**config.mk**
```make
export PLATFORM = ihp-sg13g2
export DESIGN_NAME = sample_framer
export DESIGN_NICKNAME = d
export VERILOG_FILES = /design/src/rtl/sample_framer.sv
export SDC_FILE = /design/constraint.sdc
export NUM_CORES = 1
export LEC_CHECK = 0
export ABC_AREA = 1
export BUFFER_PORTS_ARGS = -buffer_cell sg13g2_buf_2
export CAP_MARGIN = 20
export CORE_MARGIN = 24
export CORE_UTILIZATION = 42
export DETAILED_ROUTE_END_ITERATION = 10
export SETUP_SLACK_MARGIN = 0.2
export SYNTH_ARGS = -nofsm -noshare
export SYNTH_HDL_FRONTEND = slang
export SYNTH_SLANG_ARGS = --single-unit
```
**constraint.sdc**
```tcl
create_clock -name clk -period 1.65 [get_ports clk]
set_clock_uncertainty 0.05 [all_clocks]
set_input_delay 0.33 -clock clk [delete_from_list [all_inputs] [get_ports clk]]
set_output_delay 0.33 -clock clk [all_outputs]
set_load 0.01 [all_outputs]
```
**src/rtl/sample_framer.sv**
```systemverilog
// Purpose : frames a serial stream of folded ADC samples into overlapping ROWS+EXTRA_SAMPLES windows.
// Latency : en rises 1 cycle after the edge that accepts a frame's last sample.
// Backpr. : none; every valid sample is accepted, and frames arriving while busy are dropped (overrun).
//
// Ports:
//   clk        rising-edge clock
//   reset      asynchronous active-low reset
//   in_valid   in_sample carries a sample this cycle
//   in_sample  signed folded sample, OUT_RES bits
//   ovr_clr    clears the sticky overrun flag (a same-cycle new overrun wins)
//   frame_out  flattened frame, slice k = frame_out[k*OUT_RES +: OUT_RES], k=0 oldest
//   en         one-cycle pulse; frame_out holds the new frame from this cycle on
//   busy       holdoff counter non-zero; a frame completing now would be dropped
//   overrun    sticky: a completed frame was dropped
//   frame_tag  (only with FRAMER_TAG_EN defined) count of issued frames, wraps at 16 bits
//
// Optional feature macro: FRAMER_TAG_EN
module sample_framer #(
  parameter int OUT_RES       = 16,
  parameter int ROWS          = 32,
  parameter int EXTRA_SAMPLES = 4,
  parameter int HOLDOFF       = 33
) (
  input  logic                                      clk,
  input  logic                                      reset,
  input  logic                                      in_valid,
  input  logic [OUT_RES-1:0]                        in_sample,
  input  logic                                      ovr_clr,
  output logic [OUT_RES*(ROWS+EXTRA_SAMPLES)-1:0]   frame_out,
  output logic                                      en,
  output logic                                      busy,
  output logic                                      overrun
`ifdef FRAMER_TAG_EN
  ,
  output logic [15:0]                               frame_tag
`endif
);

  localparam int N      = ROWS + EXTRA_SAMPLES;
  localparam int CNT_W  = $clog2(N + 1);
  localparam int HOLD_W = $clog2(HOLDOFF + 1);
  localparam int WIN_W  = OUT_RES * N;

  typedef enum logic {
    ST_FILL = 1'b0,
    ST_RUN  = 1'b1
  } state_t;

  state_t             state_q;
  state_t             state_d;
  logic [CNT_W-1:0]   fill_cnt;
  logic [CNT_W-1:0]   fill_d;
  logic [HOLD_W-1:0]  hold_cnt;
  logic [WIN_W-1:0]   window;
  logic               frame_rdy;
  logic               emit;
  logic               drop;

  assign busy = (hold_cnt != '0);
  assign emit = frame_rdy && !busy;
  assign drop = frame_rdy && busy;

  // Window: newest sample enters the top slice, everything else moves one slice down,
  // so slice 0 is always the oldest sample.
  always_ff @(posedge clk or negedge reset) begin
    if (!reset) begin
      window <= '0;
    end else if (in_valid) begin
      window <= {in_sample, window[WIN_W-1:OUT_RES]};
    end
  end

  // Frame detection. The first frame needs a full window; after that every ROWS
  // samples complete a frame, which gives the EXTRA_SAMPLES overlap.
  always_comb begin
    state_d   = state_q;
    fill_d    = fill_cnt;
    frame_rdy = 1'b0;
    if (state_q == ST_FILL) begin
      if (fill_cnt == CNT_W'(N)) begin
        frame_rdy = 1'b1;
        state_d   = ST_RUN;
      end
    end else begin
      if (fill_cnt == CNT_W'(ROWS)) begin
        frame_rdy = 1'b1;
      end
    end
    // A sample accepted on the frame-boundary edge already belongs to the next
    // frame, so it seeds the restarted count to keep frames on ROWS boundaries.
    if (frame_rdy) begin
      fill_d = in_valid ? CNT_W'(1) : '0;
    end else if (in_valid) begin
      fill_d = fill_cnt + CNT_W'(1);
    end
  end

  always_ff @(posedge clk or negedge reset) begin
    if (!reset) begin
      state_q  <= ST_FILL;
      fill_cnt <= '0;
    end else begin
      state_q  <= state_d;
      fill_cnt <= fill_d;
    end
  end

  // Frame hand-off and holdoff. A frame is issued only when the previous sweep
  // has finished; otherwise it is dropped and flagged, frame_out stays put.
  always_ff @(posedge clk or negedge reset) begin
    if (!reset) begin
      frame_out <= '0;
      en        <= 1'b0;
      hold_cnt  <= '0;
      overrun   <= 1'b0;
    end else begin
      en <= emit;
      if (emit) begin
        frame_out <= window;
        hold_cnt  <= HOLD_W'(HOLDOFF - 1);
      end else if (busy) begin
        hold_cnt  <= hold_cnt - HOLD_W'(1);
      end
      if (drop) begin
        overrun <= 1'b1;
      end else if (ovr_clr) begin
        overrun <= 1'b0;
      end
    end
  end

`ifdef FRAMER_TAG_EN
  always_ff @(posedge clk or negedge reset) begin
    if (!reset) begin
      frame_tag <= '0;
    end else if (emit) begin
      frame_tag <= frame_tag + 16'd1;
    end
  end
`endif

endmodule
```
# Yosys cells after proc, flatten, opt, wreduce, memory -nomap -nowiden
# Cells that the tools add are included.
dict set report word_totals {
  reg_bits 1167
}
dict set report classes {
  eq_ne 2
  n_addsub 2
  n_reduce_logical 7
  muxes 11
}
# op n
set ops {}
lappend ops {{$mux 6} 4}
lappend ops {{$eq 6x6->1 const B} 2}
lappend ops {{$mux 1} 7}
lappend ops {{$add 6x1->6 const B} 1}
lappend ops {{$reduce_bool 2->1} 3}
lappend ops {{$reduce_bool 6->1} 1}
lappend ops {{$sub 6x1->6 const B} 1}
lappend ops {{$logic_and 1x1->1} 2}
lappend ops {{$logic_not 1->1} 1}

# Longest topological paths before layout
# Gate-level depths: netlist of run 1.
dict set report logic_depth {
  ltp_word 5
  depth_mapped 12
  ltp_nobuf 7
}

# Worst setup path before layout of run 1
# OpenSTA, ideal clock, no wires.
dict set report synth_timing {
  kind {register to register}
  startpoint {reg fill_cnt[0]}
  endpoint {reg frame_out[229]}
  arrival_time_ps 1086
  required_ps 1482
  stages_incl_launch_ff 13
  setup_slack_ps 395
  path_cell_list {dfrbpq_1 buf_8 nor3_2 nand3_1 buf_2 nand2_2 buf_8 nand2_2 buf_8 buf_16 buf_8 nand2_1 nand2_2}
}
dict set report synth_via {
  elab_chain_cells 4
  word_cells_on_any_way 6
}
# element line_no
set synth_rtl {}
lappend synth_rtl {{start: declaration} 51} ;# logic [CNT_W-1:0] fill_cnt;
lappend synth_rtl {{start signal: assignment} 104} ;# fill_cnt <= fill_d;
lappend synth_rtl {{$eq 6x6->1, on equally long branches} {80, 85}}
lappend synth_rtl {{$mux 1, on equally long branches} {80, 85}}
lappend synth_rtl {{$mux 1 *} 79} ;# if (state_q == ST_FILL) begin
lappend synth_rtl {{$logic_and 1x1->1 *} 60} ;# assign emit = frame_rdy && !busy;
lappend synth_rtl {{end signal: assignment} 119} ;# frame_out <= window;
lappend synth_rtl {{end: declaration} 29} ;# output logic [OUT_RES*(ROWS+EXTRA_SAMPLES)-1:0] frame_out,
# Mark *: on every way between the ends. The rest lies on a longest branch, timed or not.
# A chain may end at the register's enable or synchronous reset.

# Worst setup path in the final report of run 1
dict set report layout_timing {
  startpoint {reg hold_cnt[1]}
  endpoint {reg hold_cnt[4]}
}
dict set report layout_via {
  elab_chain_cells 4
  word_cells_on_any_way 7
}
# element line_no
set layout_rtl {}
lappend layout_rtl {{start: declaration} 53} ;# logic [HOLD_W-1:0] hold_cnt;
lappend layout_rtl {{start signal: assignment} 120} ;# hold_cnt <= HOLD_W'(HOLDOFF - 1);
lappend layout_rtl {{start signal: assignment} 122} ;# hold_cnt <= hold_cnt - HOLD_W'(1);
lappend layout_rtl {{branches (longest 4 deep; another with $sub 6x1->6)} -}
# Several ways; the timed one is not identified. The select of a mux whose other input is x is not followed.

==> flow_results.org, run 1 <==
** STA
- Once routing completed, OpenROAD measured the worst setup slack at -0.189 ns.
- The number of max-slew violations in the final report came to 0.
- The worst path in the final design needs a cycle of 1.84 ns, including I/O delays and setup.
- Total of endpoints with negative setup slack in the final report :: 15
- At the pin with the least slew margin, the transition time is 0.292 ns.
- The final number of hold-violating endpoints was 0.
- Max-fanout violation count :: 1
- Final worst-path cycle share :: 1.11
- Normalized max-slew margin :: 0.884
- In the final timing run, aggregate negative setup slack is -0.604 ns.
- Static timing analysis puts the maximum clock frequency at 544 MHz.
- Setup repair after global routing could not meet its margin everywhere.

** Worst setup path
- The worst setup path is captured at a flop.
- Reg-to-reg startpoint :: hold_cnt[1]
- At the worst endpoint, the arrival time is 2.08 ns.
- Internal reg-to-reg setup slack :: -0.19 ns
- Data required time of the critical path :: 1.89 ns
- Crit path launch type :: flop
- Peak fanout along the critical path :: 3
- Crit path kind :: reg2reg
- The worst register-to-register path has a depth of 21.
- Worst reg2reg path endpoint :: hold_cnt[4]

** Floorplanning
- # Taps :: 0
- Die height :: 502 um
- For this configuration, the core starts out at a cell density of 0.424.
- Row count :: 119
- DIE WIDTH :: 502 um
- Number of placed I/O pins :: 599
- The floorplan step defined a die boundary enclosing 0.252 mm^2.
- The floorplan step defined a core boundary enclosing 0.204 mm^2.

** Drt
- Routed vias/inst :: 6.22
- DR WL Metal4 :: 4.38 mm
- Post-detailed-route count of antenna-violating nets :: 0
- First DRT Iteration DRCs :: 1629
- DRT Pass-1 Iters :: 5
- Overall routed net length :: 199 mm
- In the routed design, unresolved DRC markers number 0.
- In the final routing, the length of wire on Metal2 measures 105 mm.
- Via count of the routed design :: 32300
- Routed WL per cell :: 38.2 um
- The routed design uses 89.2 mm of Metal3 wire.

** Yosys
- Yosys top cell by area :: sg13g2_dfrbpq_1
- Top-area cell type share of the netlist area :: 0.660
- Sequential area share after synthesis :: 0.660
- After synthesis the netlist holds a flip-flop and latch count of 1167.
- The synthesized netlist occupies a cell area of 0.0867 mm^2.
- Yosys warnings :: 1
- After synthesis, the mean cell area works out to 22.5 um^2.
- By area the synthesized netlist is led by sg13g2_dfrbpq_1 (66%), sg13g2_mux2_1 (11%), sg13g2_nand2_1 (9.0%).
- Counting distinct cell types in the post-synthesis netlist gives 21.
- Counting every instance in the synthesized netlist gives 3847.
- When the netlist entered floorplanning its net count stood at 3867.

** Clock tree
- Number of buffers added by the clock tree synthesis step :: 195
- Deepest level of the CTS H-tree :: 5
- Worst-case clock buffer depth :: 4
- Clock-pin slew was measured on the worst setup and hold paths at 0.03 ns.
- Clock tree synthesis selected as its root buffer the cell sg13g2_buf_16.
- Total number of clock tree sinks :: 1167
- TritonCTS built the clock tree.
- Worst skew pair latency :: 0.42 ns

** Power
- In this run the static leakage power is 6790 nW.
- Post-route total power :: 93.3 mW
- Across the VDD grid, the largest voltage drop is 17.2 mV.
- PD cells :: 819 mW/mm^2

** Global route
- Maximum number of pins on one net before global-route repair :: 17
- Summed over all layers, the global routing overflow is 0.
- Total track usage :: 0.0969
- Number of global-route vias before repair :: 34200
- Number of antenna violations at the first check in global routing :: 0
- The first global-routing pass estimated 281 mm of wire.

** Finish
- Syn-to-layout area delta :: 31.4%
- Leaving out fill and tap cells, the most frequent cell in the layout is sg13g2_dfrbpq_1.
- Of the cells placed in the final design, the portion with a size suffix greater than 1 is 0.390.
- Commonest cells after routing, fill and taps aside :: sg13g2_dfrbpq_1 (1165), sg13g2_nand2_2 (769), sg13g2_buf_2 (749)
- Number of nets in the layout :: 5202
- Summed area of non-filler cells in the final layout :: 0.114 mm^2
- Number of inserted diodes :: 0

** Hold path
- Count of cells along the worst hold path :: 2
- Min-delay src :: in_sample[6]
- For hold timing, the worst endpoint is window[566].
- HP Class :: in2reg

** Status
- The final reports fail on max-fanout violations, negative setup slack.
- Status :: finished, violations left

** Flow run
- Max-cap violations :: 0

** Placement
- Detail Placement HPWL :: 150 mm
- RD Place Congestion :: 0.571
- Instance area after placement :: 0.0943 mm^2
- During placement, the flow inserted port buffers numbering 598.
-- stage by stage --
step / util / setup WS, ns / hold WS (ns) / cells
5_1_grt: 0.557 / -0.289 / 0.0107 / 5195
2_1_floorplan: - / 0.395 / 0.218 / 3847
3_5_place_dp: 0.462 / -0.0777 / 0.227 / 4888
3_3_place_gp: 0.461 / 0.126 / 0.226 / 4876
6_report: 0.557 / -0.189 / 0.0826 / 5195
4_1_cts: 0.537 / -0.0168 / 0.00634 / 5177
-- Yosys cell counts --
cell type and instances:
sg13g2_dfrbpq_1 1167, sg13g2_nand2_1 1077, sg13g2_nand3_1 581, sg13g2_mux2_1 544, sg13g2_buf_2 111, sg13g2_nand2_2 102
sg13g2_buf_8 53, sg13g2_buf_1 49, sg13g2_buf_16 36, sg13g2_inv_1 29, sg13g2_a21oi_1 21, sg13g2_buf_4 21
sg13g2_nor2_1 21, sg13g2_o21ai_1 20, sg13g2_nor3_1 4, sg13g2_nor3_2 3, sg13g2_xor2_1 3, sg13g2_nand4_1 2
sg13g2_a21o_1 1, sg13g2_nor2_2 1, sg13g2_xnor2_1 1
-- layer usage --
layer   track usage  vias to the layer above  part of all wire
Metal1            -                    16600                 -
Metal2        0.232                    15200              0.53
Metal3        0.161                      558              0.45
Metal4      0.00184                       11             0.022
Metal5            0                        -           0.00026
-- worst max path at each step --
stage,from,end,slack [ns]
after floorplan,fill_cnt[0],frame_out[229],0.40
after global placement,fill_cnt[4],frame_out[382],0.13
after detailed placement,hold_cnt[1],frame_out[305],-0.08
after CTS,hold_cnt[0],hold_cnt[4],-0.02
after global routing,hold_cnt[1],hold_cnt[4],-0.29
final,hold_cnt[1],hold_cnt[4],-0.19
-- flip-flops by register name, indices dropped and copies added, names as in the netlist --
signal,cells
hold_cnt,6
frame_out,576
window,576
fill_cnt,6
en,1
state_q,1
overrun,1
-- repair_timing --
action | CTS | global route
setup endpoints to repair | 513 | 583
pin swaps | 48 | 35
hold buffers | 15 | 0
gates resized for setup | 643 | 659
hold endpoints to repair | 15 | 0
setup buffers | 64 | 18
-- area by class of cell --
class | instances | area [um^2]
Multi-Input combinational cell | 2381 | 27200
Clock buffer | 209 | 9480
Fill cell | 9887 | 90400
Clock inverter | 1 | 5.44
Timing Repair Buffer | 1408 | 19800
Inverter | 29 | 178
Sequential cell | 1167 | 57200
-- cell families (layout without fill, tap and decap cells) --
logic type / after synthesis / count (layout) / synth area share
compound gates: 42 / 42 / 0.00444
xor+xnor: 4 / 4 / 0.000670
buf+inv: 299 / 1647 / 0.0543
flops: 1167 / 1167 / 0.660
mux: 544 / 544 / 0.114
simple gates: 1791 / 1791 / 0.167
-- power breakdown --
part,internal [mW],switching (mW)
Combinational,6.84,5.11
Sequential,49.0,5.10
Clock,18.4,8.81
-- worst max-delay path: stages, from the launching register on --
cell and delay [ns]:
sg13g2_dfrbpq_2 0.18, sg13g2_nor2_2 0.07, sg13g2_nand3_1 0.13, sg13g2_buf_1 0.10, sg13g2_buf_1 0.07, sg13g2_buf_1 0.06, sg13g2_buf_2 0.07, sg13g2_buf_1 0.06
sg13g2_buf_1 0.06, sg13g2_buf_2 0.07, sg13g2_buf_1 0.06, sg13g2_buf_1 0.06, sg13g2_buf_1 0.06, sg13g2_buf_1 0.06, sg13g2_buf_2 0.08, sg13g2_buf_1 0.07
sg13g2_buf_1 0.07, sg13g2_buf_1 0.07, sg13g2_buf_2 0.09, sg13g2_nor2_2 0.07, sg13g2_inv_1 0.04, sg13g2_a21oi_1 0.06
No activity file was read; power rests on OpenSTA's default activity.
==> run 2, diff against run 1 <==
--- a/config.mk
+++ b/config.mk
@@ -11,7 +11,7 @@
 export CORE_MARGIN = 24
 export CORE_UTILIZATION = 42
 export DETAILED_ROUTE_END_ITERATION = 10
-export SETUP_SLACK_MARGIN = 0.2
+export SETUP_SLACK_MARGIN = 0.15
 export SYNTH_ARGS = -nofsm -noshare
 export SYNTH_HDL_FRONTEND = slang
 export SYNTH_SLANG_ARGS = --single-unit
==> run 2 against run 1 <==
  * The flow still finishes with violations (max-fanout violations, negative setup slack)
  * Via count shrank 0.14%
  * Die area is the same
  * Sequential power is essentially flat
  * First-iteration DRC count grew 8.1%
  * Global-route usage is essentially flat
  * Combinational power is essentially flat
  * Hold slack lost 0.0011 ns
  * Critical endpoint unchanged
==> flow_results.org, run 2 (synthesized netlist as in run 1, its figures left out) <==
** Finish
- Share of cells above drive strength 1 :: 0.402 (was 0.390)
- Number of nets in the layout :: 5205 (was 5202)
- Syn-to-layout area delta :: 31.5% (was 31.4%)
- Most common cell after layout, fill and taps aside :: sg13g2_dfrbpq_1 (unchanged)
- The final instance area came to 0.114 mm^2 (about the same).
- Biggest registers after layout :: frame_out (576), window (576) (unchanged)
- The antenna diode instance count was 0 (unchanged).
- Commonest cells after routing, fill and taps aside :: sg13g2_dfrbpq_1 (1165), sg13g2_nand2_2 (841), sg13g2_buf_2 (748) (was sg13g2_dfrbpq_1 (1165), sg13g2_nand2_2 (769), sg13g2_buf_2 (749))

** Placement
- Instance area after placement :: 0.0943 mm^2 (unchanged)
- Detail Placement HPWL :: 150 mm (unchanged)
- RD Place Congestion :: 0.571 (unchanged)
- The quantity of I/O buffers inserted on ports was 598 (unchanged).
- The setup slack after placement came to -0.0777 ns (unchanged).

** STA
- The slew of the pin with the lowest slew margin is 0.280 ns (was 0.292 ns).
- Number of failing hold endpoints at the final stage :: 0 (unchanged)
- The setup TNS is -5.58 ns (was -0.604 ns).
- The worst slew margin relative to its limit came to 0.888 (was 0.884).
- Final-report max-slew violation count :: 0 (unchanged)
- The period utilization was 1.12 (was 1.11).
- Max-fanout violation count :: 1 (unchanged)
- Fmax :: 543 MHz (was 544 MHz)
- RSZ-0062 raised after global routing: true (unchanged).
- Total of endpoints with negative setup slack in the final report :: 184 (was 15)
- Shortest clock period the worst path allows after layout :: 1.84 ns (about the same)
- The least setup slack across all paths after layout is -0.190 ns (was -0.189 ns).

** Floorplanning
- The initial core utilization is 0.424 (unchanged).
- # Taps :: 0 (unchanged)
- Number of placed I/O pins :: 599 (unchanged)
- Row count :: 119 (unchanged)
- Core Footprint :: 0.204 mm^2 (unchanged)
- Die Footprint :: 0.252 mm^2 (unchanged)
- DIE WIDTH :: 502 um (unchanged)
- Die height :: 502 um (unchanged)

** Drt
- Post-detailed-route count of antenna-violating nets :: 0 (unchanged)
- DRT Pass-1 Iters :: 5 (unchanged)
- Detailed-routed wire length on Metal3 :: 89.6 mm (was 89.2 mm)
- The wire length after detailed routing was 200 mm (was 199 mm).
- Detailed-routing wirelength on Metal2 :: 107 mm (was 105 mm)
- The detailed router's first-iteration violation count was 1761 (was 1629).
- The routed via count divided by cell count was 6.21 (was 6.22).
- The via count came to 32300 (about the same).
- DR WL Metal4 :: 3.81 mm (was 4.38 mm)
- Number of design rule violations left after detail routing :: 0 (unchanged)
- The final routed wire length divided by cell count came to 38.5 um (was 38.2 um).

** Global route
- The global-route usage over all layers is 0.0968 (was 0.0969).
- Number of antenna violations at the first check in global routing :: 0 (unchanged)
- The largest net degree at the start of global routing came to 17 (unchanged).
- The first-pass GRT wire length is 280 mm (was 281 mm).
- Number of global-route vias before repair :: 34200 (about the same)
- Grt ovf :: 0 (unchanged)

** Worst setup path
- The type of element launching the critical path was a flop (unchanged).
- Crit path kind :: reg2reg (unchanged)
- Data required time of the critical path :: 1.89 ns (about the same)
- The largest fanout of any net on the critical path is 3 (unchanged).
- The delay of the slowest cell on the worst path is 0.18 ns (about the same).
- The kind of cell adding the most delay to the critical path is buffers and inverters (unchanged).
- Endpoint arrival time on the critical path :: 2.08 ns (about the same)
- Cell occurring most often along the worst timing path :: sg13g2_buf_1 (unchanged)
- Crit path cell chain: nor2_2 -> nand3_1 -> buf_1 -> buf_1 -> buf_1 -> buf_2 -> buf_1 -> buf_1 -> buf_2 -> buf_1 -> buf_1 -> buf_1 -> buf_1 -> buf_2 -> buf_1 -> buf_1 -> buf_1 -> buf_2 -> nor2_2 -> inv_1 -> a21oi_1 (unchanged).
- The type of destination of the critical path is a flop (unchanged).
- Cell with the largest stage delay on the worst path :: sg13g2_dfrbpq_2 (unchanged)
- Critical path buffers and inverters :: 17 (unchanged)

** Status
- Failing checks :: max-fanout violations, negative setup slack (unchanged)
- Status: finished, violations left (unchanged).

** Clock tree
- Number of buffers added by the clock tree synthesis step :: 195 (unchanged)
- Deepest level of the CTS H-tree :: 5 (unchanged)
- Clock transition at the registers of the reported paths :: 0.03 ns (about the same)
- The sink count of the clock tree came to 1167 (unchanged).
- Cell at the root of the clock tree :: sg13g2_buf_16 (unchanged)
- Worst skew pair latency :: 0.42 ns (about the same)
- Worst-case clock buffer depth :: 4 (unchanged)
- CTS tree :: done (unchanged)

** Power
- The static power due to leakage is 6780 nW (was 6790 nW).
- The worst IR drop on VDD was 17.2 mV (about the same).
- The power per unit of standard cell area was 818 mW/mm^2 (was 819 mW/mm^2).
- The sum of internal, switching and leakage power came to 93.3 mW (about the same).

** Hold path
- The path category of the worst min-delay check is in2reg (unchanged).

** Flow run
- Max-cap violations :: 0 (unchanged)
## run 2: cell types whose count changed in the layout (fill, tap and decap cells not counted)
cell,change
sg13g2_buf_1,+14
sg13g2_buf_16,-2
sg13g2_buf_2,-1
sg13g2_buf_4,-4
sg13g2_buf_8,-4
sg13g2_nand2_1,-72
sg13g2_nand2_2,+72
## run 2: cell type report
type                       instances  area, um^2
fill                            9900       90300
inverter                          29         178
clock inverter                     1        5.44
timing repair buffer            1411       19700
multi-input combinational       2381       27500
sequential                      1167       57200
clock buffer                     209        9480
## run 2: where the power goes
group / internal (mW) / switching (mW)
Sequential: 49.0 / 5.13
Clock: 18.4 / 8.83
Combinational: 6.78 / 5.12
Total: 74.2 / 19.1
## run 2: per-layer routing
layer   share of wire  vias to the layer above  global-route usage
Metal3           0.45                      457               0.161
Metal2           0.53                    15200               0.231
Metal1              -                    16600                   -
Metal4          0.019                        8             0.00203
Metal5        0.00094                        -                   0
## run 2: final timing paths
check                               start              to  slack, ns  cells after the start
setup / recovery              hold_cnt[1]     hold_cnt[4]      -0.19                     21
hold / removal               in_sample[6]     window[566]       0.08                      2
setup reg to reg              hold_cnt[1]     hold_cnt[4]      -0.19                     21
hold reg to reg            frame_out[557]  frame_out[557]       0.23                      2
max in group asynchronous           reset  frame_out[514]       0.49                      6
min in group asynchronous           reset     window[570]       0.44                      2
## run 2: metrics by stage
stage	hold WS [ns]	instances	utilization
after global routing	0.00839	5198	0.558
after detailed placement	0.227	4888	0.462
after global placement	0.226	4876	0.461
after floorplan	0.218	3847	-
after CTS	0.00634	5170	0.537
final	0.0815	5198	0.558
## run 2: repair_timing
item                                    CTS  global route
hold endpoints to repair                 15             0
endpoints found under the setup margin  360           582
resized for setup                       661           692
hold buffers                             15             0
setup buffers                            57            28
pin swaps                                28            54
==> run 3, diff against run 2 <==
--- a/config.mk
+++ b/config.mk
@@ -8,10 +8,12 @@
 export ABC_AREA = 1
 export BUFFER_PORTS_ARGS = -buffer_cell sg13g2_buf_2
 export CAP_MARGIN = 20
+export CORE_ASPECT_RATIO = 0.8
 export CORE_MARGIN = 24
 export CORE_UTILIZATION = 42
 export DETAILED_ROUTE_END_ITERATION = 10
 export SETUP_SLACK_MARGIN = 0.15
+export SKIP_CTS_REPAIR_TIMING = 1
 export SYNTH_ARGS = -nofsm -noshare
 export SYNTH_HDL_FRONTEND = slang
 export SYNTH_SLANG_ARGS = --single-unit
==> run 3 against run 2 <==
  * The run still ends with max-fanout violations, negative setup slack unresolved
  * Power is 1.9% lower
  * Sequential power hardly changed
  * Final area is 6.4% lower
  * Fmax is 1.6% lower
  * Register-to-register slack worse by 0.03 ns
  * Critical endpoint unchanged
==> flow_results.org, run 3 (synthesized netlist as in run 1, its figures left out) <==
** Power
- Worst supply voltage drop on vdd :: 27.8 mV (was 17.2 mV)
- The sum of internal, switching and leakage power came to 91.5 mW (was 93.3 mW).
- The power per unit of standard cell area came to 858 mW/mm^2 (was 818 mW/mm^2).
- The static power due to leakage came to 6970 nW (was 6780 nW).

** Drt
- The length of the first detailed-routing pass in iterations came to 5 (unchanged).
- The wire length after detailed routing was 193 mm (was 200 mm).
- The detailed router's first-iteration violation count is 1598 (was 1761).
- The number of routed nets with antenna violations was 0 (unchanged).
- Via count of the routed design :: 32100 (was 32300)
- Routed WL per cell :: 37.4 um (was 38.5 um)
- The remaining design rule violation count is 0 (unchanged).
- The routed via count divided by cell count was 6.20 (was 6.21).

** Global route
- First-pass GRT wire length :: 278 mm (was 280 mm)
- Total track usage :: 0.0953 (was 0.0968)
- The number of antenna violations at the first check in global routing is 0 (unchanged).
- Grt ovf :: 0 (unchanged)
- Maximum number of pins on one net before global-route repair :: 17 (unchanged)
- Number of global-route vias before repair :: 34000 (was 34200)

** STA
- Shortest clock period the worst path allows after layout :: 1.87 ns (was 1.84 ns)
- Final worst-path cycle share :: 1.13 (was 1.12)
- Tightest Pin Transition :: 0.253 ns (was 0.280 ns)
- Max-fanout violation count :: 1 (unchanged)
- Number of failing hold endpoints at the final stage :: 0 (unchanged)
- Final hold slack :: 0.229 ns (was 0.0815 ns)
- RSZ-0062 raised after global routing: true (unchanged).
- The maximum frequency from static timing analysis came to 535 MHz (was 543 MHz).
- The number of max-slew violations in the final report came to 0 (unchanged).
- Normalized max-slew margin :: 0.899 (was 0.888)
- The total of endpoints with negative setup slack in the final report was 97 (was 184).
- The least setup slack across all paths after layout came to -0.220 ns (was -0.190 ns).

** Worst setup path
- The launch point of the worst path is hold_cnt[0] (was hold_cnt[1]).
- Crit path kind :: reg2reg (unchanged)
- Internal reg-to-reg setup slack :: -0.22 ns (was -0.19 ns)
- Cell depth of the worst flop-to-flop path :: 23 (was 21)
- Data required time of the critical path :: 1.91 ns (was 1.89 ns)
- The worst path arrival time came to 2.13 ns (was 2.08 ns).
- The worst flop-to-flop path endpoint was hold_cnt[4] (unchanged).
- Crit path launch type :: flop (unchanged)
- The type of destination of the critical path is a flop (unchanged).
- The startpoint of the worst register-to-register path is hold_cnt[0] (was hold_cnt[1]).
- Peak fanout along the critical path :: 3 (unchanged)

** Finish
- Biggest registers after layout :: frame_out (576), window (576) (unchanged)
- Number of inserted diodes :: 0 (unchanged)
- Share of cells above drive strength 1 :: 0.256 (was 0.402)
- The most common cell after layout, fill and taps aside is sg13g2_dfrbpq_1 (unchanged).
- The area occupied by multi-input gates came to 0.0250 mm^2 (was 0.0275 mm^2).
- Layout Cells excl Fill :: 5175 (was 5198)
- Number of nets in the layout :: 5182 (was 5205)
- Commonest cells after routing, fill and taps aside: sg13g2_dfrbpq_1 (1164), sg13g2_nand2_1 (1013), sg13g2_buf_2 (770) (was sg13g2_dfrbpq_1 (1165), sg13g2_nand2_2 (841), sg13g2_buf_2 (748)).
- Filler instances :: 10400 (was 9900)
- Syn-to-layout area delta :: 23.1% (was 31.5%)
- Sequential cell area :: 0.0572 mm^2 (about the same)

** Clock tree
- The clock-pin slew reported for the worst setup and hold paths after clock tree synthesis came to 0.03 ns (about the same).
- CTS tree :: done (unchanged)
- The total number of H-tree levels is 5 (unchanged).
- Total number of clock tree sinks :: 1167 (unchanged)
- Number of buffers added by the clock tree synthesis step :: 195 (unchanged)
- Worst skew pair latency :: 0.44 ns (was 0.42 ns)
- Worst-case clock buffer depth :: 4 (unchanged)
- Cell at the root of the clock tree :: sg13g2_buf_16 (unchanged)

** Placement
- Detail Placement HPWL :: 152 mm (was 150 mm)
- The placed cell count was 4890 (was 4888).
- The placer's final routability congestion estimate came to 0.569 (was 0.571).
- Total of buffers placed on input and output ports :: 598 (unchanged)

** Floorplanning
- The floorplan die height came to 454 um (was 502 um).
- The area of the die came to 0.253 mm^2 (was 0.252 mm^2).
- The number of tap cells added at floorplan came to 0 (unchanged).
- The top-level port count came to 599 (unchanged).
- The overall die width is 556 um (was 502 um).
- The area of the core region came to 0.203 mm^2 (was 0.204 mm^2).
- Row count :: 106 (was 119)
- The initial core utilization is 0.426 (was 0.424).

** Hold path
- The path category of the worst min-delay check is in2reg (unchanged).
- Worst hold path endpoint :: window[263] (was window[566])
- Count of cells along the worst hold path :: 2 (unchanged)
- Min-delay src :: in_valid (was in_sample[6])

** Status
- Status: finished, violations left (unchanged).
- Failing checks :: max-fanout violations, negative setup slack (unchanged)

** Flow run
- The max capacitance violation total came to 0 (unchanged).
## run 3: routing by layer
| metal | up-vias | wire (um) | GRT usage |
|---|---|---|---|
| Metal5 | - | 219 | 0.000411 |
| Metal4 | 4 | 3090 | 0.000666 |
| Metal3 | 448 | 89200 | 0.161 |
| Metal2 | 15100 | 101000 | 0.225 |
| Metal1 | 16500 | - | - |
## run 3: worst max-delay path: stages, from the launching register on
cell and delay, ns:
sg13g2_dfrbpq_2 0.19, sg13g2_nor2_2 0.07, sg13g2_nand3_1 0.13, sg13g2_buf_1 0.10, sg13g2_buf_1 0.06, sg13g2_buf_1 0.06, sg13g2_buf_1 0.06, sg13g2_buf_1 0.06
sg13g2_buf_1 0.06, sg13g2_buf_1 0.06, sg13g2_buf_1 0.07, sg13g2_buf_1 0.06, sg13g2_buf_1 0.06, sg13g2_buf_1 0.07, sg13g2_buf_1 0.07, sg13g2_buf_1 0.06
sg13g2_buf_1 0.06, sg13g2_buf_1 0.06, sg13g2_buf_1 0.06, sg13g2_buf_1 0.07, sg13g2_buf_2 0.09, sg13g2_nor2_2 0.06, sg13g2_inv_1 0.04, sg13g2_a21oi_1 0.05
## run 3: worst max-delay path by stage
stage | depth (start not counted) | slack, ns | end
2_1_floorplan | 12 | 0.40 | frame_out[229]
3_3_place_gp | 9 | 0.08 | frame_out[487]
3_5_place_dp | 6 | -0.05 | window[198]
4_1_cts | 7 | -0.23 | busy
5_1_grt | 21 | -0.33 | hold_cnt[3]
6_report | 23 | -0.22 | hold_cnt[4]
## run 3: layout make-up
class / instances / share of cell area
clock buffers: 209 / 0.0889
repair buffers: 1388 / 0.139
clock inverters: 1 / 0.0000510
flip-flops and latches: 1167 / 0.536
inverters: 29 / 0.00162
multi-input cells: 2381 / 0.235
## run 3: where the power goes
part           internal [mW]  total, mW  switching, mW
clock network           18.4       27.2           8.81
registers               49.0       54.0           4.99
logic                   5.57       10.3           4.74
## run 3: stage by stage
step | utilization | TNS (ns) | setup slack, ns | cell area, um^2
6_report | 0.524 | -2.90 | -0.220 | 107000
5_1_grt | 0.524 | -41.61 | -0.335 | 107000
3_3_place_gp | 0.463 | 0 | 0.0809 | 94200
3_5_place_dp | 0.463 | -1.88 | -0.0492 | 94200
4_1_cts | 0.510 | -0.226 | -0.226 | 104000
2_1_floorplan | - | 0 | 0.395 | 86700
